The PDK used here is IHP SG13G2 with a modified .lib file: the timing, capacitance and power values were changed, while the .lef, .gds and wire RC files are unchanged. All results below are for the modified .lib, and differ from what the original PDK gives.

<file path="src/rtl/regdump_pkg.sv">
// regdump_pkg -- shared definitions for the register-file debug dumper.
//
// Contents:
//   REG_ADDR_W : register address width of the CPU register file (32 registers)
//   REG_COUNT  : number of registers in the register file
//   state_t    : dumper FSM states (IDLE, READ, SEND, DONE)
package regdump_pkg;

  localparam int REG_ADDR_W = 5;
  localparam int REG_COUNT  = 32;

  typedef enum logic [1:0] {
    IDLE = 2'd0,
    READ = 2'd1,
    SEND = 2'd2,
    DONE = 2'd3
  } state_t;

endpackage : regdump_pkg

</file>
<file path="src/rtl/regfile_dumper_if.sv">
// regfile_dumper_if -- bus bundle between the dumper, the register-file debug
// read port and the downstream debug stream consumer.
//
// Signals:
//   Dbg_addr  : address to the register-file debug read port (dumper drives)
//   Dbg_data  : combinational read data for Dbg_addr (register file drives)
//   out_valid : beat available (dumper drives)
//   out_ready : consumer accepts the beat (consumer drives)
//   out_addr  : register address of the current beat (dumper drives)
//   out_data  : register value of the current beat (dumper drives)
//
// Modports:
//   master : dumper side
//   slave  : register file / stream consumer side
interface regfile_dumper_if
  import regdump_pkg::*;
#(
  parameter int DATA_W = 32,
  parameter int ADDR_W = REG_ADDR_W
);

  logic [ADDR_W-1:0] Dbg_addr;
  logic [DATA_W-1:0] Dbg_data;
  logic              out_valid;
  logic              out_ready;
  logic [ADDR_W-1:0] out_addr;
  logic [DATA_W-1:0] out_data;

  modport master (
    output Dbg_addr,
    input  Dbg_data,
    output out_valid,
    input  out_ready,
    output out_addr,
    output out_data
  );

  modport slave (
    input  Dbg_addr,
    output Dbg_data,
    input  out_valid,
    output out_ready,
    input  out_addr,
    input  out_data
  );

endinterface : regfile_dumper_if

</file>
<file path="src/rtl/regfile_dumper.sv">
// regfile_dumper -- sequential debug reader for the CPU register file.
//
// On a start pulse in IDLE it walks the inclusive range first_addr..last_addr
// (modulo 2^ADDR_W, so first > last wraps through the top address to 0) over
// the debug read port and emits one {address, data} beat per register on a
// valid/ready stream. It never writes the register file.
//
// Ports:
//   clk        : system clock, rising edge
//   rst        : asynchronous, active-high reset
//   start      : one-cycle dump request, sampled only in IDLE
//   first_addr : first register to dump, captured on start
//   last_addr  : final register to dump, captured on start
//   busy       : high whenever the FSM is not in IDLE
//   done       : one-cycle pulse when a dump completes
//   bus        : regfile_dumper_if.master (debug read port + output stream)
//
// Build option:
//   REGDUMP_SKIP_ZERO_EN : when defined, address 0 is never emitted; a READ
//                          on address 0 advances without visiting SEND.
module regfile_dumper
  import regdump_pkg::*;
#(
  parameter int DATA_W = 32,
  parameter int ADDR_W = REG_ADDR_W
) (
  input  logic              clk,
  input  logic              rst,
  input  logic              start,
  input  logic [ADDR_W-1:0] first_addr,
  input  logic [ADDR_W-1:0] last_addr,
  output logic              busy,
  output logic              done,
  regfile_dumper_if.master  bus
);

  localparam logic [ADDR_W-1:0] ADDR_ZERO = {ADDR_W{1'b0}};
  localparam logic [ADDR_W-1:0] ADDR_ONE  = {{(ADDR_W-1){1'b0}}, 1'b1};
  localparam logic [DATA_W-1:0] DATA_ZERO = {DATA_W{1'b0}};

  state_t            r_state;
  state_t            w_state_nxt;
  logic [ADDR_W-1:0] r_cnt;
  logic [ADDR_W-1:0] w_cnt_nxt;
  logic [ADDR_W-1:0] r_end;
  logic [ADDR_W-1:0] w_end_nxt;
  logic [ADDR_W-1:0] r_out_addr;
  logic [ADDR_W-1:0] w_out_addr_nxt;
  logic [DATA_W-1:0] r_out_data;
  logic [DATA_W-1:0] w_out_data_nxt;
  logic              r_valid;
  logic              r_busy;
  logic              r_done;
  logic              w_last;

  // The walk is inclusive of the end address, so the final beat is the one
  // taken while the counter equals the captured end.
  assign w_last = (r_cnt == r_end);

  // Next-state, counter and beat-capture logic.
  always_comb begin
    w_state_nxt    = r_state;
    w_cnt_nxt      = r_cnt;
    w_end_nxt      = r_end;
    w_out_addr_nxt = r_out_addr;
    w_out_data_nxt = r_out_data;
    case (r_state)
      IDLE: begin
        if (start) begin
          w_state_nxt = READ;
          w_cnt_nxt   = first_addr;
          w_end_nxt   = last_addr;
        end else begin
          w_cnt_nxt   = ADDR_ZERO;
        end
      end
      READ: begin
`ifdef REGDUMP_SKIP_ZERO_EN
        if (r_cnt == ADDR_ZERO) begin
          // x0 is skipped: advance without presenting a beat.
          if (w_last) begin
            w_state_nxt = DONE;
          end else begin
            w_cnt_nxt   = r_cnt + ADDR_ONE;
          end
        end else begin
          w_state_nxt    = SEND;
          w_out_addr_nxt = r_cnt;
          w_out_data_nxt = bus.Dbg_data;
        end
`else
        w_state_nxt    = SEND;
        w_out_addr_nxt = r_cnt;
        w_out_data_nxt = bus.Dbg_data;
`endif
      end
      SEND: begin
        // The beat registers are untouched here, so the presented beat stays
        // stable through any stall even if the register file is written.
        if (bus.out_ready) begin
          if (w_last) begin
            w_state_nxt = DONE;
          end else begin
            w_state_nxt = READ;
            w_cnt_nxt   = r_cnt + ADDR_ONE;
          end
        end else begin
          w_state_nxt = SEND;
        end
      end
      DONE: begin
        w_state_nxt = IDLE;
        w_cnt_nxt   = ADDR_ZERO;
      end
      default: begin
        w_state_nxt = IDLE;
        w_cnt_nxt   = ADDR_ZERO;
      end
    endcase
  end

  // State register.
  always_ff @(posedge clk or posedge rst) begin
    if (rst) begin
      r_state <= IDLE;
    end else begin
      r_state <= w_state_nxt;
    end
  end

  // Datapath registers and status flags; the flags are decoded from the next
  // state so the outputs come straight from flops aligned with r_state.
  always_ff @(posedge clk or posedge rst) begin
    if (rst) begin
      r_cnt      <= ADDR_ZERO;
      r_end      <= ADDR_ZERO;
      r_out_addr <= ADDR_ZERO;
      r_out_data <= DATA_ZERO;
      r_valid    <= 1'b0;
      r_busy     <= 1'b0;
      r_done     <= 1'b0;
    end else begin
      r_cnt      <= w_cnt_nxt;
      r_end      <= w_end_nxt;
      r_out_addr <= w_out_addr_nxt;
      r_out_data <= w_out_data_nxt;
      r_valid    <= (w_state_nxt == SEND);
      r_busy     <= (w_state_nxt != IDLE);
      r_done     <= (w_state_nxt == DONE);
    end
  end

  assign bus.Dbg_addr  = r_cnt;
  assign bus.out_valid = r_valid;
  assign bus.out_addr  = r_out_addr;
  assign bus.out_data  = r_out_data;
  assign busy          = r_busy;
  assign done          = r_done;

endmodule : regfile_dumper

</file>
<file path="src/flat_wrapper.sv">
// flat-port wrapper written by rule: the top's interface ports become plain ports
module regfile_dumper_flat import regdump_pkg::*;
#(
  parameter int DATA_W = 32,
  parameter int ADDR_W = REG_ADDR_W
)
  (clk, rst, start, first_addr, last_addr, busy, done, bus_Dbg_addr, bus_Dbg_data, bus_out_valid, bus_out_ready, bus_out_addr, bus_out_data);
  regfile_dumper_if #(.DATA_W(DATA_W), .ADDR_W(ADDR_W)) bus_i ();
  input  logic clk;
  input  logic rst;
  input  logic start;
  input  logic [ADDR_W-1:0] first_addr;
  input  logic [ADDR_W-1:0] last_addr;
  output logic busy;
  output logic done;
  output wire logic [$bits(bus_i.Dbg_addr)-1:0] bus_Dbg_addr;
  input wire logic [$bits(bus_i.Dbg_data)-1:0] bus_Dbg_data;
  output wire logic [$bits(bus_i.out_valid)-1:0] bus_out_valid;
  input wire logic [$bits(bus_i.out_ready)-1:0] bus_out_ready;
  output wire logic [$bits(bus_i.out_addr)-1:0] bus_out_addr;
  output wire logic [$bits(bus_i.out_data)-1:0] bus_out_data;
  assign bus_Dbg_addr = bus_i.Dbg_addr;
  assign bus_i.Dbg_data = bus_Dbg_data;
  assign bus_out_valid = bus_i.out_valid;
  assign bus_i.out_ready = bus_out_ready;
  assign bus_out_addr = bus_i.out_addr;
  assign bus_out_data = bus_i.out_data;
  regfile_dumper #(.DATA_W(DATA_W), .ADDR_W(ADDR_W)) u_core (.clk(clk), .rst(rst), .start(start), .first_addr(first_addr), .last_addr(last_addr), .busy(busy), .done(done), .bus(bus_i));
endmodule
</file>
<file path="config.mk">
export PLATFORM = ihp-sg13g2
export DESIGN_NAME = regfile_dumper_flat
export DESIGN_NICKNAME = d
export VERILOG_FILES = /design/src/rtl/regdump_pkg.sv /design/src/rtl/regfile_dumper_if.sv /design/src/rtl/regfile_dumper.sv /design/src/flat_wrapper.sv
export SDC_FILE = /design/constraint.sdc
export NUM_CORES = 1
export LEC_CHECK = 0
export ABC_AREA = 1
export BUFFER_PORTS_ARGS = -buffer_cell sg13g2_buf_4
export CAP_MARGIN = 20
export CORE_UTILIZATION = 50
export CTS_CLUSTER_SIZE = 4
export DETAILED_ROUTE_END_ITERATION = 10
export LIB_FILES = /design/modified/sg13g2_stdcell_typ_1p20V_25C.lib
export PLACE_DENSITY = 0.82
export SLEW_MARGIN = 20
export SYNTH_ARGS = -nofsm -noshare
export SYNTH_HDL_FRONTEND = slang
export SYNTH_SLANG_ARGS = --single-unit
</file>
<file path="constraint.sdc">
create_clock -name clk -period 1.2 [get_ports clk]
set_input_delay 0 -clock clk [delete_from_list [all_inputs] [get_ports clk]]
set_output_delay 0 -clock clk [all_outputs]
set_load 0.03 [all_outputs]
</file>
<file path="ihp-sg13g2_excerpts/config.mk">
# Excerpt of ihp-sg13g2/config.mk
# The design's config.mk overrides what is set with ?=.
export DONT_USE_CELLS += \
sg13g2_lgcp_1 \
sg13g2_sighold \
sg13g2_slgcp_1 \
sg13g2_dfrbp_2
export MIN_ROUTING_LAYER    ?= Metal2
export MAX_ROUTING_LAYER    ?= Metal5
</file>
<file path="ihp-sg13g2_excerpts/tech.lef">
# Excerpt of ihp-sg13g2/lef/sg13g2_tech.lef
LAYER Metal2
  TYPE ROUTING ;
  DIRECTION VERTICAL ;
  PITCH 0.48 ;
  WIDTH 0.20 ;
END Metal2
LAYER Metal3
  TYPE ROUTING ;
  DIRECTION HORIZONTAL ;
  PITCH 0.42 ;
  WIDTH 0.20 ;
END Metal3
LAYER Metal4
  TYPE ROUTING ;
  DIRECTION VERTICAL ;
  PITCH 0.48 ;
  WIDTH 0.20 ;
END Metal4
LAYER Metal5
  TYPE ROUTING ;
  DIRECTION HORIZONTAL ;
  PITCH 0.42 ;
  WIDTH 0.20 ;
END Metal5
# Excerpt of ihp-sg13g2/lef/sg13g2_stdcell.lef
SITE CoreSite
  CLASS CORE ;
  SIZE 0.48 BY 3.78 ;
END CoreSite
</file>
<file path="ihp-sg13g2_excerpts/setRC.tcl">
# Excerpt of ihp-sg13g2/setRC.tcl
# kohm/um and pF/um, for estimates until the routed wires are extracted.
set_layer_rc -layer Metal2 -resistance 2.53519E-03 -capacitance 1.69121E-04
set_layer_rc -layer Metal3 -resistance 1.54329E-03 -capacitance 1.82832E-04
set_layer_rc -layer Metal4 -resistance 6.31424E-04 -capacitance 1.66454E-04
set_layer_rc -layer Metal5 -resistance 6.84051E-04 -capacitance 8.57431E-05
set_wire_rc -signal -resistance 2.07259E-03 -capacitance 1.73072E-04
set_wire_rc -clock -resistance 2.48603E-03 -capacitance 1.44812E-04
</file>
<file path="ihp-sg13g2_excerpts/modified/cells.lib">
/* Modified .lib (not the original IHP SG13G2 values) */
/* Excerpt of the modified library that the flow read. Cells: for some kinds of gate, the type with
   the most total area after synthesis of run 1. It also covers part of the worst setup path after
   layout of run 1. Delay tables are given for some arcs of that path, cut to the rows and columns
   near its slews and loads. The other tables are samples, cut to their first index points.
   Everything else is left out. */
/* /design/modified/sg13g2_stdcell_typ_1p20V_25C.lib (modified) */
library (sg13g2_stdcell_typ_1p20V_25C) {
  delay_model : table_lookup;
  capacitive_load_unit (1,pf);
  leakage_power_unit : "1pW";
  time_unit : "1ns";
  voltage_unit : "1V";
  input_threshold_pct_fall : 50;
  input_threshold_pct_rise : 50;
  nom_voltage : 1.2;
  output_threshold_pct_fall : 50;
  output_threshold_pct_rise : 50;
  slew_lower_threshold_pct_fall : 20;
  slew_lower_threshold_pct_rise : 20;
  slew_upper_threshold_pct_fall : 80;
  slew_upper_threshold_pct_rise : 80;
  power_lut_template (POWER_7x7ds1) {
    variable_1 : input_transition_time;
    variable_2 : total_output_net_capacitance;
  }
  lu_table_template (TIMING_DELAY_7x7ds1) {
    variable_1 : input_net_transition;
    variable_2 : total_output_net_capacitance;
  }
  power_lut_template (passive_POWER_7x1ds1) {
    variable_1 : input_transition_time;
  }
  cell (sg13g2_a21oi_1) {
    area : 9.072;
    cell_leakage_power : 184.308;
    pin (Y) {
      direction : "output";
      function : "!((A1*A2)+B1)";
      timing () {
        related_pin : "A1";
        timing_sense : negative_unate;
        timing_type : combinational;
        cell_rise (TIMING_DELAY_7x7ds1) {
          index_1 ("0.0186, 0.0966, 0.174");
          index_2 ("0.001, 0.0234");
          values ( \
            "0.0469102, 0.178703", \
            "0.0726478, 0.211162", \
            "0.0867366, 0.238452" \
          );
        }
      }
    }
    pin (A1) {
      direction : "input";
      capacitance : 0.00325503;
    }
    pin (A2) {
      direction : "input";
      capacitance : 0.00329345;
    }
    pin (B1) {
      direction : "input";
      capacitance : 0.00310855;
    }
  }
  cell (sg13g2_buf_4) {
    area : 14.5152;
    cell_leakage_power : 745.552;
    pin (X) {
      direction : "output";
      function : "A";
      timing () {
        related_pin : "A";
        timing_sense : positive_unate;
        timing_type : combinational;
        cell_rise (TIMING_DELAY_7x7ds1) {
          index_1 ("0.0186, 0.0966");
          index_2 ("0.001, 0.0936");
          values ( \
            "0.0517298, 0.106925", \
            "0.0821703, 0.138228" \
          );
        }
      }
    }
    pin (A) {
      direction : "input";
      capacitance : 0.00451662;
    }
  }
  cell (sg13g2_dfrbpq_1) {
    area : 48.9888;
    cell_leakage_power : 1061.87;
    pin (Q) {
      direction : "output";
      function : "IQ";
      timing () {
        related_pin : "CLK";
        timing_sense : non_unate;
        timing_type : rising_edge;
        cell_rise (TIMING_DELAY_7x7ds1) {
          index_1 ("0.0186, 0.0966, 0.174");
          index_2 ("0.0234, 0.039");
          values ( \
            "0.274729, 0.328441", \
            "0.32203, 0.375886", \
            "0.35371, 0.407552" \
          );
        }
      }
    }
    pin (CLK) {
      direction : "input";
      capacitance : 0.00312974;
      internal_power () {
        rise_power (passive_POWER_7x1ds1) {
          index_1 ("0.0186, 0.0966");
          values ( \
            "0.00883744, 0.0085284" \
          );
        }
      }
    }
    pin (D) {
      direction : "input";
      capacitance : 0.00160417;
    }
    pin (RESET_B) {
      direction : "input";
      capacitance : 0.00574793;
    }
    ff (IQ,IQN) {
      clear : "RESET_B'";
      clocked_on : "CLK";
      next_state : "D";
    }
  }
  cell (sg13g2_inv_1) {
    area : 5.4432;
    cell_leakage_power : 137.977;
    pin (Y) {
      direction : "output";
      function : "!(A)";
    }
    pin (A) {
      direction : "input";
      capacitance : 0.00289612;
    }
  }
  cell (sg13g2_inv_4) {
    area : 10.8864;
    pin (Y) {
      direction : "output";
      function : "!(A)";
      timing () {
        related_pin : "A";
        timing_sense : negative_unate;
        timing_type : combinational;
        cell_fall (TIMING_DELAY_7x7ds1) {
          index_1 ("0.0966, 0.174, 0.3294, 0.6408");
          index_2 ("0.001, 0.0936");
          values ( \
            "0.021107, 0.0776668", \
            "0.0263564, 0.100074", \
            "0.0329042, 0.13362", \
            "0.0417721, 0.18306" \
          );
        }
      }
    }
    pin (A) {
      direction : "input";
      capacitance : 0.0113333;
    }
  }
  cell (sg13g2_mux2_1) {
    area : 18.144;
    cell_leakage_power : 527.165;
    pin (X) {
      direction : "output";
      function : "(!S*A0)+(S*A1)";
      timing () {
        related_pin : "A0";
        timing_sense : positive_unate;
        timing_type : combinational;
        cell_rise (TIMING_DELAY_7x7ds1) {
          index_1 ("0.0186, 0.0966, 0.174");
          index_2 ("0.001, 0.0234");
          values ( \
            "0.0800954, 0.151691", \
            "0.1161, 0.188033", \
            "0.1406, 0.213439" \
          );
        }
      }
      internal_power () {
        related_pin : "S";
        rise_power (POWER_7x7ds1) {
          index_1 ("0.0186, 0.0966, 0.174");
          index_2 ("0.001, 0.0234");
          values ( \
            "0.00599067, 0.00624186", \
            "0.00593038, 0.00616884", \
            "0.00590979, 0.00610152" \
          );
        }
      }
    }
    pin (A0) {
      direction : "input";
      capacitance : 0.00367033;
    }
    pin (A1) {
      direction : "input";
      capacitance : 0.00380769;
    }
    pin (S) {
      direction : "input";
      capacitance : 0.00666641;
    }
  }
  cell (sg13g2_nand2_1) {
    area : 7.2576;
    cell_leakage_power : 130.805;
    pin (Y) {
      direction : "output";
      function : "!(A*B)";
      timing () {
        related_pin : "A";
        timing_sense : negative_unate;
        timing_type : combinational;
        cell_rise (TIMING_DELAY_7x7ds1) {
          index_1 ("0.0186, 0.0966, 0.174");
          index_2 ("0.001, 0.0234, 0.039");
          values ( \
            "0.027716, 0.10597, 0.158717", \
            "0.0533208, 0.158006, 0.212635", \
            "0.0660987, 0.199236, 0.260389" \
          );
        }
      }
    }
    pin (A) {
      direction : "input";
      capacitance : 0.00383829;
    }
    pin (B) {
      direction : "input";
      capacitance : 0.0039609;
    }
  }
  cell (sg13g2_nor2_1) {
    area : 7.2576;
    cell_leakage_power : 239.649;
    pin (Y) {
      direction : "output";
      function : "!(A+B)";
      timing () {
        related_pin : "A";
        timing_sense : negative_unate;
        timing_type : combinational;
        cell_fall (TIMING_DELAY_7x7ds1) {
          index_1 ("0.0186, 0.0966");
          index_2 ("0.001, 0.0234");
          values ( \
            "0.0186088, 0.056728", \
            "0.0380632, 0.0912028" \
          );
        }
      }
      internal_power () {
        related_pin : "B";
        rise_power (POWER_7x7ds1) {
          index_1 ("0.0186, 0.0966");
          index_2 ("0.001, 0.0234, 0.039");
          values ( \
            "0.00242614, 0.00287993, 0.00288265", \
            "0.00233554, 0.00260482, 0.0026434" \
          );
        }
      }
    }
    pin (A) {
      direction : "input";
      capacitance : 0.00367922;
    }
    pin (B) {
      direction : "input";
      capacitance : 0.00353206;
    }
  }
  cell (sg13g2_nor3_2) {
    area : 16.3296;
    pin (Y) {
      direction : "output";
      function : "!(A+B+C)";
      timing () {
        related_pin : "A";
        timing_sense : negative_unate;
        timing_type : combinational;
        cell_rise (TIMING_DELAY_7x7ds1) {
          index_1 ("0.0186, 0.0966");
          index_2 ("0.001, 0.0468, 0.078");
          values ( \
            "0.0516671, 0.20314, 0.304753", \
            "0.0702189, 0.223385, 0.325366" \
          );
        }
      }
    }
    pin (A) {
      direction : "input";
      capacitance : 0.00696922;
    }
    pin (B) {
      direction : "input";
      capacitance : 0.00695968;
    }
    pin (C) {
      direction : "input";
      capacitance : 0.00674194;
    }
  }
  cell (sg13g2_o21ai_1) {
    area : 9.072;
    cell_leakage_power : 216.554;
    pin (Y) {
      direction : "output";
      function : "!((A1+A2)*B1)";
      timing () {
        related_pin : "A1";
        timing_sense : negative_unate;
        timing_type : combinational;
        cell_rise (TIMING_DELAY_7x7ds1) {
          index_1 ("0.0186, 0.0966, 0.174");
          index_2 ("0.001, 0.0234, 0.039");
          values ( \
            "0.0688467, 0.230336, 0.340914", \
            "0.0982087, 0.263713, 0.374582", \
            "0.117301, 0.292278, 0.403553" \
          );
        }
      }
    }
    pin (A1) {
      direction : "input";
      capacitance : 0.00421444;
    }
    pin (A2) {
      direction : "input";
      capacitance : 0.00417575;
    }
    pin (B1) {
      direction : "input";
      capacitance : 0.00401204;
    }
  }
}
</file>
Results with the modified .lib:
# Yosys cells after proc, flatten, opt, wreduce, memory -nomap -nowiden
# Index checks and enable logic that the tools add are counted.
[totals]
reg_bits = 52
inputBits = 46
output_inout_bits = 45
[op_classes]
addsub = 1
n_eq_ne = 8
n_mux = 8
reduce_logical = 5
[ops]
columns = ["operator", "n"]
rows = [
  ["$mux W5", 3],
  ["$pmux W5 S3", 1],
  ["$eq A2 B2 Y1 const B", 4],
  ["$pmux W2 S4", 1],
  ["$mux W2", 3],
  ["$add A5 B1 Y5 const B", 1],
  ["$eq A5 B5 Y1", 1],
  ["$ne A2 B2 Y1 const B", 2],
  ["$reduce_and A3 Y1", 1],
  ["$reduce_bool A3 Y1", 1],
  ["$eq A2 B1 Y1 const B", 1],
  ["$logic_not A2 Y1", 1],
  ["$reduce_and A2 Y1", 1],
  ["$reduce_bool A2 Y1", 1],
]

# Logic depth before layout (Yosys ltp)
# Gate-level depths: netlist of run 1.
[depth]
depth_word = 5
ltp_mapped = 12
depth_no_buf = 12

# Worst setup path after synthesis of run 1
# Ideal clock, no wire load.
[synth_path]
kind = "register to register"
start = "register u_core.r_cnt[0] (netlist: u_core.bus.Dbg_addr[0])"
end = "register u_core.r_cnt[3] (netlist: u_core.bus.Dbg_addr[3])"
setup_ps = 146
t_arrival_ps = 837
slack_ps = 217
stages_incl_launch_ff = 12
path_buffers = 0
synth_period_minus_slack_ps = 983
path_cell_list = "dfrbpq_1 -> inv_4 -> nor2_2 -> nor2_1 -> nor3_2 -> inv_1 -> nor2b_2 -> nor2b_2 -> nor2b_2 -> nor2b_2 -> nor2_1 -> nor2_1"
[synth_via]
elab_chain_cells = 4
word_cells_on_any_way = 7
cone_classes = "1 x add/sub; 2 x eq/ne; 3 x mux; 1 x reduce/logical"
[synth_rtl]
columns = ["element", "line", "rtl"]
rows = [
  ["from (decl)", "regfile_dumper.sv:43", "logic [ADDR_W-1:0] r_cnt;"],
  ["from (signal assigned)", "regfile_dumper.sv:143", "r_cnt <= w_cnt_nxt;"],
  ["$add A5 B1 Y5", "regfile_dumper.sv:105", "w_cnt_nxt = r_cnt + ADDR_ONE;"],
  ["$mux W5", "regfile_dumper.sv:101", "if (w_last) begin"],
  ["$mux W5", "regfile_dumper.sv:100", "if (bus.out_ready) begin"],
  ["$pmux W5 S3", "regfile_dumper.sv:67", "case (r_state)"],
]
# Several ways; a longest one is shown, not always the timed one. The select of a mux whose other input is x is not followed.
# A chain may end at the register's enable or synchronous reset.

# Worst setup path after layout of run 1
[layout_path]
start = "register u_core.r_cnt[0] (netlist: u_core.bus.Dbg_addr[0])"
end = "register u_core.r_cnt[4] (netlist: u_core.bus.Dbg_addr[4])"
# Same word-level chain as after synthesis.

# Use of the excerpt's cells after synthesis of run 1
[synth_cell_usage]
columns = ["cell", "n", "area_um2"]
rows = [
  ["dfrbpq_1", 52, 2547.4],
  ["mux2_1", 35, 635.0],
  ["nor2_1", 33, 239.5],
  ["inv_1", 18, 98.0],
  ["a21oi_1", 7, 63.5],
  ["inv_4", 3, 32.7],
  ["nor3_2", 2, 32.7],
  ["buf_4", 2, 29.0],
  ["o21ai_1", 2, 18.1],
  ["nand2_1", 2, 14.5],
  ["types not in the excerpt (8)", 38, 373.7],
  ["all cells", 194, 4084.1],
]

# Worst setup path after layout of run 1, arc by arc
# Loads are pin plus wire capacitance. Wire resistance can move a delay away from a plain table lookup.
[layout_path_start]
kind = "register to register"
launch_clk_at_ns = 0.1633
[layout_path_arcs]
columns = ["cell", "arc", "edges", "input_wire_delay_ns", "input_transition_ns", "fanout", "output_load_pF", "arc_delay_ns"]
rows = [
  ["dfrbpq_1", "CLK->Q", "rise->rise", 0.0000, 0.0360, 5, 0.0355, 0.3265],
  ["inv_4", "A->Y", "rise->fall", 0.0007, 0.1848, 5, 0.0370, 0.0559],
  ["nor2_2", "B->Y", "fall->rise", 0.0002, 0.0415, 1, 0.0047, 0.0362],
  ["nor2_1", "B->Y", "rise->fall", 0.0000, 0.0301, 1, 0.0081, 0.0316],
  ["nor3_2", "A->Y", "fall->rise", 0.0001, 0.0298, 1, 0.0044, 0.0655],
  ["inv_1", "A->Y", "rise->fall", 0.0000, 0.0475, 1, 0.0071, 0.0291],
  ["nor2b_2", "A->Y", "fall->rise", 0.0000, 0.0215, 1, 0.0083, 0.0394],
  ["nor2b_2", "A->Y", "rise->fall", 0.0001, 0.0380, 1, 0.0072, 0.0246],
  ["nor2b_2", "A->Y", "fall->rise", 0.0000, 0.0211, 6, 0.0315, 0.0903],
  ["nor2b_2", "A->Y", "rise->fall", 0.0002, 0.1062, 8, 0.0434, 0.0885],
  ["nor2b_1", "A->Y", "fall->rise", 0.0001, 0.0726, 1, 0.0051, 0.0569],
  ["nor2_1", "A->Y", "rise->fall", 0.0000, 0.0501, 1, 0.0024, 0.0293],
]
[layout_capture]
t_arrival_ns = 1.0386
required_time_ns = 1.2320
slack_ns = 0.1934

Results with the modified .lib:
==> results by group, run 1 <==
Power
  • Pwr dens: 1240 mW/mm^2
  • Max IR drop VDD: 10500 uV
  • Lkg Pwr: 0.456 uW

Yosys
  • Post-Synthesis Cells: 194
  • Synth Register Bits: 52
  • Synth cell types: 18
  • Syn_area_per_cell: 21.1 sq um
  • Post-synthesis sequential area ratio: 62.4%
  • Cell area after synthesis: 0.00408 sq mm
  • Combinational family with the most area after synthesis: multiplexers
  • Synth Net Count: 240
  • Compound-Gate Fraction of Synth Area: 2.53%
  • Xor-xnor portion of the synthesized cell area: 0%
  • Syn. warnings: 1
  • Mux cell area share after synthesis: 15.5%
  • Simple-gate share of the synthesized area: 14.3%

STA
  • Worst Tran Pin Value: 205 ps
  • Final hold violation count: 0
  • Max-slew headroom: 91.8%
  • WHS: 0.679 ps
  • Final number of setup-violating endpoints: 0
  • FMAX: 993 MHz
  • Clock skew: 2.82 ps
  • Setup TNS: 0 ps
  • Slew Limit Fails: 0
  • Max-fanout violation count: 0
  • Final period utilization: 83.9%
  • Final min period: 1010 ps
  • Unrepaired setup endpoints after global routing: false

Clock network
  • Num CTS Buffers: 9
  • Htree depth: 3
  • CTS sink count: 52
  • Clock latency on the worst-skew pair: 160 ps
  • Root Buffer: buf_4
  • Post-cts resize count: 0
  • CTS max path bufs: 2
  • Hold-fix buffers, CTS: 0
  • TritonCTS clock tree: done
  • Post-CTS setup buffer count: 0
  • Reg clk slew, reported paths: 40 ps

Critical path
  • Crit-path most repeated cell: nor2b_2
  • Cell at the slowest stage of the critical path: dfrbpq_1
  • Setup CP Type: register to register
  • Buf+Inv Stages, Crit Path: 2
  • CP Data Arrival Time: 1040 ps
  • Crit-path leading delay family: simple AND/OR/NAND/NOR gates
  • Crit. End Element: register
  • Type of origin of the critical path: register
  • Crit Path Max Fanout: 8
  • Delay of the slowest critical-path stage: 330 ps
  • Req. time, crit path: 1230 ps
  • CP Cell Sequence: inv_4 -> nor2_2 -> nor2_1 -> nor3_2 -> inv_1 -> nor2b_2 -> nor2b_2 -> nor2b_2 -> nor2b_2 -> nor2b_1 -> nor2_1

Outcome
  • Outcome: finished clean

Die
  • Chip Width: 125 um
  • Initial Util: 52.3%
  • Tap Cells: 0
  • Die area: 0.0157 sq mm
  • Die H: 125 um
  • Row Count: 23
  • Core ar.: 0.00780 sq mm
  • I/O Pins: 91

Route
  • Drt via density: 5.34
  • Routed Wire Length: 8140 um
  • Wire per inst: 26.2 um
  • DRC: 0
  • Via count of the routed design: 1662
  • Post-DRT Antenna Nets: 0
  • First-pass DRT Iterations: 4
  • Initial DRC Count: 90

Hold path
  • Hold crit path type: input port to register

Placement
  • Cell Count Post-Placement: 298
  • Hpwl dp: 6750 um
  • GPL Wtd Cong: 0.505
  • I/O Buffers: 90

Global routing
  • Global Route Usage Sum: 7.28%
  • Initial antenna violation count: 0
  • Number of global-route vias before repair: 1819
  • Global route overflow: 0
  • Largest net degree at the start of global routing: 9
  • First-pass GRT wire length: 12400 um

Job
  • Max-cap viol count: 0

Cells and area
  • Filler instances: 359
  • Nets: 355
  • Layout area overhead: 38.2%
  • ANT cells: 0
  • Finished Layout Cells: 311
  • Share of cells above drive strength 1: 41.2%
## cells by family (layout without fill, tap and decap cells)
logic type	Yosys count	after routing
AOI/OAI and AO/OA	11	11
buffers and inverters	30	147
DFF	52	52
muxes	35	35
and+or+nand+nor	66	66
## routing by layer
layer	global-route usage, %	routed length (um)
Metal2	18.2	4360
Metal3	11.6	3720
Metal4	0.151	63
Metal5	0	0
## Yosys cell counts
library cell  number  area [sq um]
a21oi_1            7          63.5
a22oi_1            2          21.7
buf_1              1          7.26
buf_2              2          18.1
buf_4              2          29.0
dfrbpq_1          52          2550
inv_1             18          98.0
inv_2              4          29.0
inv_4              3          32.7
mux2_1            35           635
nand2_1            2          14.5
nor2_1            33           240
nor2_2             9          98.0
nor2b_1            6          54.4
nor2b_2            5          63.5
nor3_1             9          81.6
nor3_2             2          32.7
o21ai_1            2          18.1
## flip-flops by register name, summed over array words and instances (netlist names)
register and count:
u_core.bus.out_data 32, u_core.r_state 2, u_core.r_end 5, u_core.bus.out_addr 5, u_core.done 1, u_core.bus.out_valid 1
u_core.bus.Dbg_addr 5, u_core.busy 1
## final timing paths
check | from | end | slack, ps | cells after the start
max | u_core.bus.Dbg_addr[0] | u_core.bus.Dbg_addr[4] | 190 | 11
min | last_addr[2] | u_core.r_end[2] | 0.7 | 3
max reg2reg | u_core.bus.Dbg_addr[0] | u_core.bus.Dbg_addr[4] | 190 | 11
min reg2reg | u_core.bus.out_addr[2] | u_core.bus.out_addr[2] | 350 | 2
max in group asynchronous | rst | u_core.bus.out_data[15] | 730 | 4
min in group asynchronous | rst | u_core.bus.out_data[10] | 120 | 2
## layout make-up
cell class                      instances  area (sq um)  area share [%]
Clock buffer                           13           167            2.96
Inverter                               25           160            2.83
Multi-Input combinational cell        112          1320            23.4
Sequential cell                        52          2550            45.1
Timing Repair Buffer                  109          1450            25.7
## worst register-to-register path, stage delays in order (launching register included)
cell and delay [ps]:
dfrbpq_1 330, inv_4 60, nor2_2 40, nor2_1 30, nor3_2 70, inv_1 30
nor2b_2 40, nor2b_2 20, nor2b_2 90, nor2b_2 90, nor2b_1 60, nor2_1 30
## placed cells by master (no fill, tap or decap), drive strengths merged
cell,n
buf,122
dfrbpq,52
nor2,42
mux2,35
inv,25
nor3,11
nor2b,11
a21oi,7
a22oi,2
nand2,2
o21ai,2
## metrics by stage
step / instance area (sq um) / total power (uW) / worst slack [ps] / util, %
2_1_floorplan: 4080 / 5090 / 217 / -
3_3_place_gp: 5480 / 6290 / 204 / 70.2
3_5_place_dp: 5480 / 6350 / 197 / 70.2
4_1_cts: 5640 / 7060 / 186 / 72.3
5_1_grt: 5640 / 7350 / 101 / 72.3
6_report: 5640 / 6990 / 193 / 72.3
## power breakdown
group,switching (uW),total [uW],internal (uW)
sequential,405,3240,2840
clock,392,690,297
combinational,1710,3050,1340
Power figures use the tool's default switching activity.
==> run 2: changes to the inputs <==
--- a/config.mk
+++ b/config.mk
@@ -8,11 +8,11 @@
 export ABC_AREA = 1
 export BUFFER_PORTS_ARGS = -buffer_cell sg13g2_buf_4
 export CAP_MARGIN = 20
-export CORE_UTILIZATION = 50
+export CORE_UTILIZATION = 45
 export CTS_CLUSTER_SIZE = 4
 export DETAILED_ROUTE_END_ITERATION = 10
 export LIB_FILES = /design/modified/sg13g2_stdcell_typ_1p20V_25C.lib
-export PLACE_DENSITY = 0.82
+export PLACE_DENSITY = 0.77
 export SLEW_MARGIN = 20
 export SYNTH_ARGS = -nofsm -noshare
 export SYNTH_HDL_FRONTEND = slang
==> constraint.sdc (replaced) <==
create_clock -name clk -period 0.8 [get_ports clk]
set_input_delay 0 -clock clk [delete_from_list [all_inputs] [get_ports clk]]
set_output_delay 0 -clock clk [all_outputs]
set_load 0.03 [all_outputs]
Results with the modified .lib:
==> run 2 against run 1 <==
  * The flow now finishes with violations (negative setup slack)
  * Total power rose by 71%
  * Design area rose by 16%
  * Critical path depth unchanged
  * Combinational power increased by 98%
  * Non-clock buffer count increased by 42
  * Clock power up 61%
  * Sequential cell count unchanged
  * Register-to-register slack lost 280 ps
  * Hold slack improved by 11 ps
  * Sequential share of layout area fell by 6.1 points
  * Clock skew up 1.7 ps
  * Critical path type unchanged
  * Critical endpoint is now u_core.bus.Dbg_addr[0]
  * Largest cell class unchanged
==> results by group, run 2 (same netlist as run 1, synthesis figures left out) <==
Outcome
  • Outcome: finished, violations left
  • Failing checks: negative setup slack

STA
  • FMAX: 1130 MHz (+14%)
  • Clock skew: 4.51 ps (+1.69 ps)
  • Max-slew headroom: 93.4% (+1.6 points)
  • WHS: 12.0 ps (+11.4 ps)
  • Worst Tran Pin Value: 166 ps (-38.9 ps)
  • Setup TNS: -703 ps (-703 ps)
  • Final setup margin: -82.4 ps (-276 ps)
  • Final min period: 882 ps (-124 ps)
  • Max-fanout violation count: 0 (unchanged)
  • Final hold violation count: 0 (unchanged)
  • Unrepaired setup endpoints after global routing: true
  • Slew Limit Fails: 0 (unchanged)
  • Final period utilization: 110% (+26 points)
  • Final number of setup-violating endpoints: 23 (+23)

Placement
  • Hpwl dp: 6880 um (+1.9%)
  • GPL Wtd Cong: 0.533 (+5.5%)
  • DP Area: 0.00582 sq mm (+6.2%)
  • I/O Buffers: 90 (unchanged)
  • Cell Count Post-Placement: 322 (+8.1%)

Die
  • I/O Pins: 91 (unchanged)
  • Initial Util: 47.6% (-4.7 points)
  • Row Count: 24 (+4.3%)
  • Die area: 0.0170 sq mm (+8.0%)
  • Die H: 130 um (+3.9%)
  • Chip Width: 130 um (+3.9%)
  • Tap Cells: 0 (unchanged)
  • Core ar.: 0.00858 sq mm (+9.9%)

Hold path
  • Hold_sp: bus_Dbg_data[23]
  • Worst Hold End: u_core.bus.out_data[23]
  • Hold depth: 2 (-1)
  • Hold crit path type: input port to register

Route
  • Post-DRT Antenna Nets: 0 (unchanged)
  • Via count of the routed design: 1785 (+7.4%)
  • Routed Wire Length: 8720 um (+7.1%)
  • First-pass DRT Iterations: 4 (unchanged)
  • Wire per inst: 24.5 um (-6.4%)
  • Initial DRC Count: 43 (-52%)
  • Drt via density: 5.01 (-6.2%)
  • DRC: 0 (unchanged)

Clock network
  • CTS sink count: 52 (unchanged)
  • TritonCTS clock tree: done
  • Clock latency on the worst-skew pair: 170 ps (about the same)
  • Root Buffer: buf_4
  • Num CTS Buffers: 9 (unchanged)
  • Reg clk slew, reported paths: 40 ps (about the same)
  • CTS max path bufs: 2 (unchanged)
  • Htree depth: 3 (unchanged)

Cells and area
  • Layout area overhead: 60.6%
  • Nets: 397 (+12%)
  • ANT cells: 0 (unchanged)
  • Most common cell after layout, fill and taps aside: buf_4
  • Share of cells above drive strength 1: 50.0% (+8.8 points)
  • Commonest non-fill, non-tap cells in the layout: buf_4, dfrbpq_1, mux2_1, buf_1
  • Finished Layout Cells: 356 (+14%)
  • Largest register FFs: 32 (unchanged)
  • Finished Cell Area: 0.00656 sq mm (+16%)

Global routing
  • Largest net degree at the start of global routing: 9 (unchanged)
  • Global route overflow: 0 (unchanged)
  • Global Route Usage Sum: 7.02% (-0.26 points)
  • Number of global-route vias before repair: 1964 (+8.0%)
  • Initial antenna violation count: 0 (unchanged)
  • First-pass GRT wire length: 13100 um (+6.0%)

Critical path
  • FF-to-FF Start: u_core.r_end[3]
  • Worst Setup SP: u_core.r_end[3]
  • Worst Reg-to-Reg Cells: 11 (unchanged)
  • Setup CP Type: register to register
  • Reg-to-Reg End: u_core.bus.Dbg_addr[0]
  • Type of origin of the critical path: register
  • R2R setup slack: -80 ps (-280 ps)
  • CP Data Arrival Time: 910 ps (-130 ps)
  • Crit. End Element: register
  • Req. time, crit path: 830 ps (-400 ps)
  • Crit Path Max Fanout: 3 (-5)

Job
  • Max-cap viol count: 0 (unchanged)

Power
  • Max IR drop VDD: 16000 uV (+52%)
  • Lkg Pwr: 0.481 uW (+5.6%)
  • Pwr dens: 1830 mW/mm^2 (+48%)
-- run 2: cell types whose count changed in the layout (fill, tap and decap cells not counted), moves of 5 or more --
cell,delta
buf_2,+5
buf_1,+18
nor2_1,-12
dlygate4sd3_1,+8
dfrbpq_1,-9
nor2_2,+12
buf_8,+6
dfrbpq_2,+9
buf_16,+8
-- run 2: final cells by class --
type / count / area (sq um)
clock buffers: 16 / 189
fillers: 366 / 2020
inverters: 25 / 165
multi-input cells: 112 / 1410
flip-flops and latches: 52 / 2560
repair buffers: 151 / 2240
-- run 2: critical path, stage by stage (launching register included) --
cell	delay, ps
dfrbpq_2	250
nor2b_1	90
nor2_1	30
inv_1	30
nor2b_2	20
nor2b_2	60
nor2b_2	40
nor2b_2	30
nor2b_2	60
buf_2	80
nor2_2	20
nor2_1	30
-- run 2: routing by layer --
layer,global-route usage [%],wire (um)
Metal3,11.7,3770
Metal5,0,0
Metal4,0,137
Metal2,17.0,4810
-- run 2: how the worst max path moves through the flow --
stage	depth (start not counted)	endpoint	slack (ps)
2_1_floorplan	10	u_core.bus.Dbg_addr[3]	-90
3_3_place_gp	10	u_core.bus.Dbg_addr[1]	-60
3_5_place_dp	10	u_core.bus.Dbg_addr[2]	-100
4_1_cts	11	u_core.bus.Dbg_addr[0]	-70
5_1_grt	12	u_core.bus.Dbg_addr[1]	-140
6_report	11	u_core.bus.Dbg_addr[0]	-80
-- run 2: timing repair --
item / CTS / global route
endpoints found under the hold margin: 2 / 6
setup buffers: 7 / 3
resized for setup: 15 / 22
setup endpoints to repair: 29 / 46
hold buffers: 2 / 6
pin swaps: 1 / 2
-- run 2: where the power goes --
part	total (uW)	switching [uW]	internal (uW)
Sequential	4850	557	4290
Clock	1110	622	483
Combinational	6030	3000	3030
-- run 2: through the flow --
stage                     total power [uW]  util [%]  worst slack [ps]
after floorplan                       7730         -             -93.5
after global placement                9950      67.8             -59.1
after detailed placement             10000      67.8              -102
after CTS                            11500      72.4             -70.8
after global routing                 12700      76.5              -136
final                                12000      76.5             -82.4
==> run 3: changes to the inputs <==
--- a/config.mk
+++ b/config.mk
@@ -13,6 +13,7 @@
 export DETAILED_ROUTE_END_ITERATION = 10
 export LIB_FILES = /design/modified/sg13g2_stdcell_typ_1p20V_25C.lib
 export PLACE_DENSITY = 0.77
+export RECOVER_POWER = 50
 export SLEW_MARGIN = 20
 export SYNTH_ARGS = -nofsm -noshare
 export SYNTH_HDL_FRONTEND = slang
Results with the modified .lib:
==> run 3 against run 2 <==
  * The flow still finishes with violations (negative setup slack)
  * Design area fell by 0.30%
  * Sequential power barely moved
  * Critical path depth did not move
  * Critical endpoint unchanged
  * Total power barely moved
  * Hold slack got worse by 0.61 ps
  * Via count fell by 0.28%
  * First-iteration DRC count fell by 7.0%
  * Count of clock-buffer cells in the layout did not move
==> results by group, run 3 (same netlist as run 1, synthesis figures left out) <==
Outcome
  • Outcome: finished, violations left
  • Failing checks: negative setup slack

Route
  • First-pass DRT Iterations: 4 (unchanged)
  • Drt via density: 5.00 (-0.28%)
  • Initial DRC Count: 40 (-7.0%)
  • Post-DRT Antenna Nets: 0 (unchanged)
  • DRC: 0 (unchanged)
  • Wire per inst: 24.6 um (+0.39%)
  • Routed Wire Length: 8760 um (+0.39%)
  • Via count of the routed design: 1780 (-0.28%)

STA
  • Max-fanout violation count: 0 (unchanged)
  • Slew Limit Fails: 0 (unchanged)
  • Final min period: 884 ps (+2.01 ps)
  • Final number of setup-violating endpoints: 21 (-8.7%)
  • Final period utilization: 111% (+0.25 points)
  • FMAX: 1130 MHz (-0.23%)
  • Worst Tran Pin Value: 182 ps (+16.1 ps)
  • Clock skew: 5.45 ps (+0.938 ps)
  • Final hold violation count: 0 (unchanged)
  • Unrepaired setup endpoints after global routing: true
  • Max-slew headroom: 92.7% (-0.64 points)
  • Final setup margin: -84.4 ps (-2.01 ps)

Clock network
  • Htree depth: 3 (unchanged)
  • Root Buffer: buf_4
  • TritonCTS clock tree: done
  • CTS max path bufs: 2 (unchanged)
  • Num CTS Buffers: 9 (unchanged)
  • CTS sink count: 52 (unchanged)
  • Reg clk slew, reported paths: 40 ps (about the same)
  • Clock latency on the worst-skew pair: 170 ps (about the same)

Placement
  • GPL Wtd Cong: 0.533 (unchanged)
  • I/O Buffers: 90 (unchanged)
  • Hpwl dp: 6880 um (unchanged)
  • DP Area: 0.00582 sq mm (unchanged)

Critical path
  • Cell at the slowest stage of the critical path: dfrbpq_2
  • Setup CP Type: register to register
  • Crit. End Element: register
  • Req. time, crit path: 830 ps (about the same)
  • R2R setup slack: -80 ps (about the same)
  • Crit-path most repeated cell: nor2b_2
  • CP Data Arrival Time: 910 ps (about the same)
  • Type of origin of the critical path: register
  • Crit Path Max Fanout: 3 (unchanged)
  • Delay of the slowest critical-path stage: 250 ps (about the same)
  • CP Cell Sequence: nor2b_1 -> nor2_1 -> inv_1 -> nor2b_2 -> nor2b_2 -> nor2b_2 -> nor2b_2 -> nor2b_2 -> buf_2 -> nor2_2 -> nor2_1

Hold path
  • Hold crit path type: input port to register

Cells and area
  • Layout area overhead: 60.2%
  • Multi-input gate area: 0.00141 sq mm (unchanged)
  • Final Util: 76.2% (-0.23 points)
  • Commonest non-fill, non-tap cells in the layout: buf_4, dfrbpq_1, buf_1, mux2_1
  • Register Area: 0.00256 sq mm (unchanged)
  • Most common cell after layout, fill and taps aside: buf_4
  • Share of cells above drive strength 1: 48.9% (-1.1 points)
  • Largest register FFs: 32 (unchanged)
  • Filler instances: 369 (+0.82%)
  • Finished Cell Area: 0.00654 sq mm (-0.30%)
  • Nets: 397 (unchanged)
  • ANT cells: 0 (unchanged)

Die
  • Tap Cells: 0 (unchanged)
  • Initial Util: 47.6% (unchanged)
  • Die H: 130 um (unchanged)
  • Row Count: 24 (unchanged)
  • Chip Width: 130 um (unchanged)
  • Die area: 0.0170 sq mm (unchanged)
  • I/O Pins: 91 (unchanged)
  • Core ar.: 0.00858 sq mm (unchanged)

Power
  • Lkg Pwr: 0.482 uW (about the same)
  • Max IR drop VDD: 16000 uV (-0.43%)
  • Pwr dens: 1830 mW/mm^2 (+0.31%)

Global routing
  • First-pass GRT wire length: 13100 um (unchanged)
  • Initial antenna violation count: 0 (unchanged)
  • Largest net degree at the start of global routing: 9 (unchanged)
  • Global Route Usage Sum: 7.02% (unchanged)
  • Number of global-route vias before repair: 1964 (unchanged)
  • Global route overflow: 0 (unchanged)

Job
  • Max-cap viol count: 0 (unchanged)
## run 3: report_power, final
part	internal, uW	switching (uW)	total [uW]
combinational	3020	3010	6030
sequential	4290	557	4850
clock	483	624	1110
## run 3: final timing paths
path                       depth (start not counted)                       to              startpoint
max                                               11   u_core.bus.Dbg_addr[0]         u_core.r_end[3]
max reg2reg                                       11   u_core.bus.Dbg_addr[0]         u_core.r_end[3]
max in group asynchronous                          4  u_core.bus.out_data[24]                     rst
min in group asynchronous                          2   u_core.bus.out_data[0]                     rst
min reg2reg                                        2   u_core.bus.out_addr[0]  u_core.bus.out_addr[0]
min                                                2  u_core.bus.out_data[17]        bus_Dbg_data[17]
## run 3: cell type report
cell class / instances / area share (%)
sequential: 52 / 39.2
timing repair buffer: 151 / 33.9
multi-input combinational: 112 / 21.5
clock buffer: 16 / 2.88
inverter: 25 / 2.50
## run 3: metrics by stage
step	instances	total power [uW]	TNS [ps]	hold WS [ps]	setup WS [ps]
after floorplan	194	7730	-737	123	-93.5
after global placement	322	9950	-607	173	-59.1
after detailed placement	322	10000	-1090	178	-102
after CTS	347	11500	-552	3.42	-70.8
after global routing	356	12700	-2510	-5.22	-136
final	356	12000	-677	11.4	-84.4
## run 3: critical path, delay by kind of cell (launching register included)
family | cells | cell delay, ps
and+or+nand+nor | 9 | 380
buffers and inverters | 2 | 110
DFF | 1 | 250
## run 3: per-layer routing
| metal | global-route usage [%] | up-vias | wire [um] |
|---|---|---|---|
| Metal4 | 0 | 0 | 67 |
| Metal3 | 11.7 | 16 | 3800 |
| Metal1 | - | 994 | - |
| Metal5 | 0 | - | 0 |
| Metal2 | 17.0 | 770 | 4890 |
## run 3: timing repair
item	CTS	global route
setup endpoints to repair	29	46
pin swaps	1	2
hold buffers	2	6
setup buffers	7	3
resized for setup	15	22
hold endpoints to repair	2	6
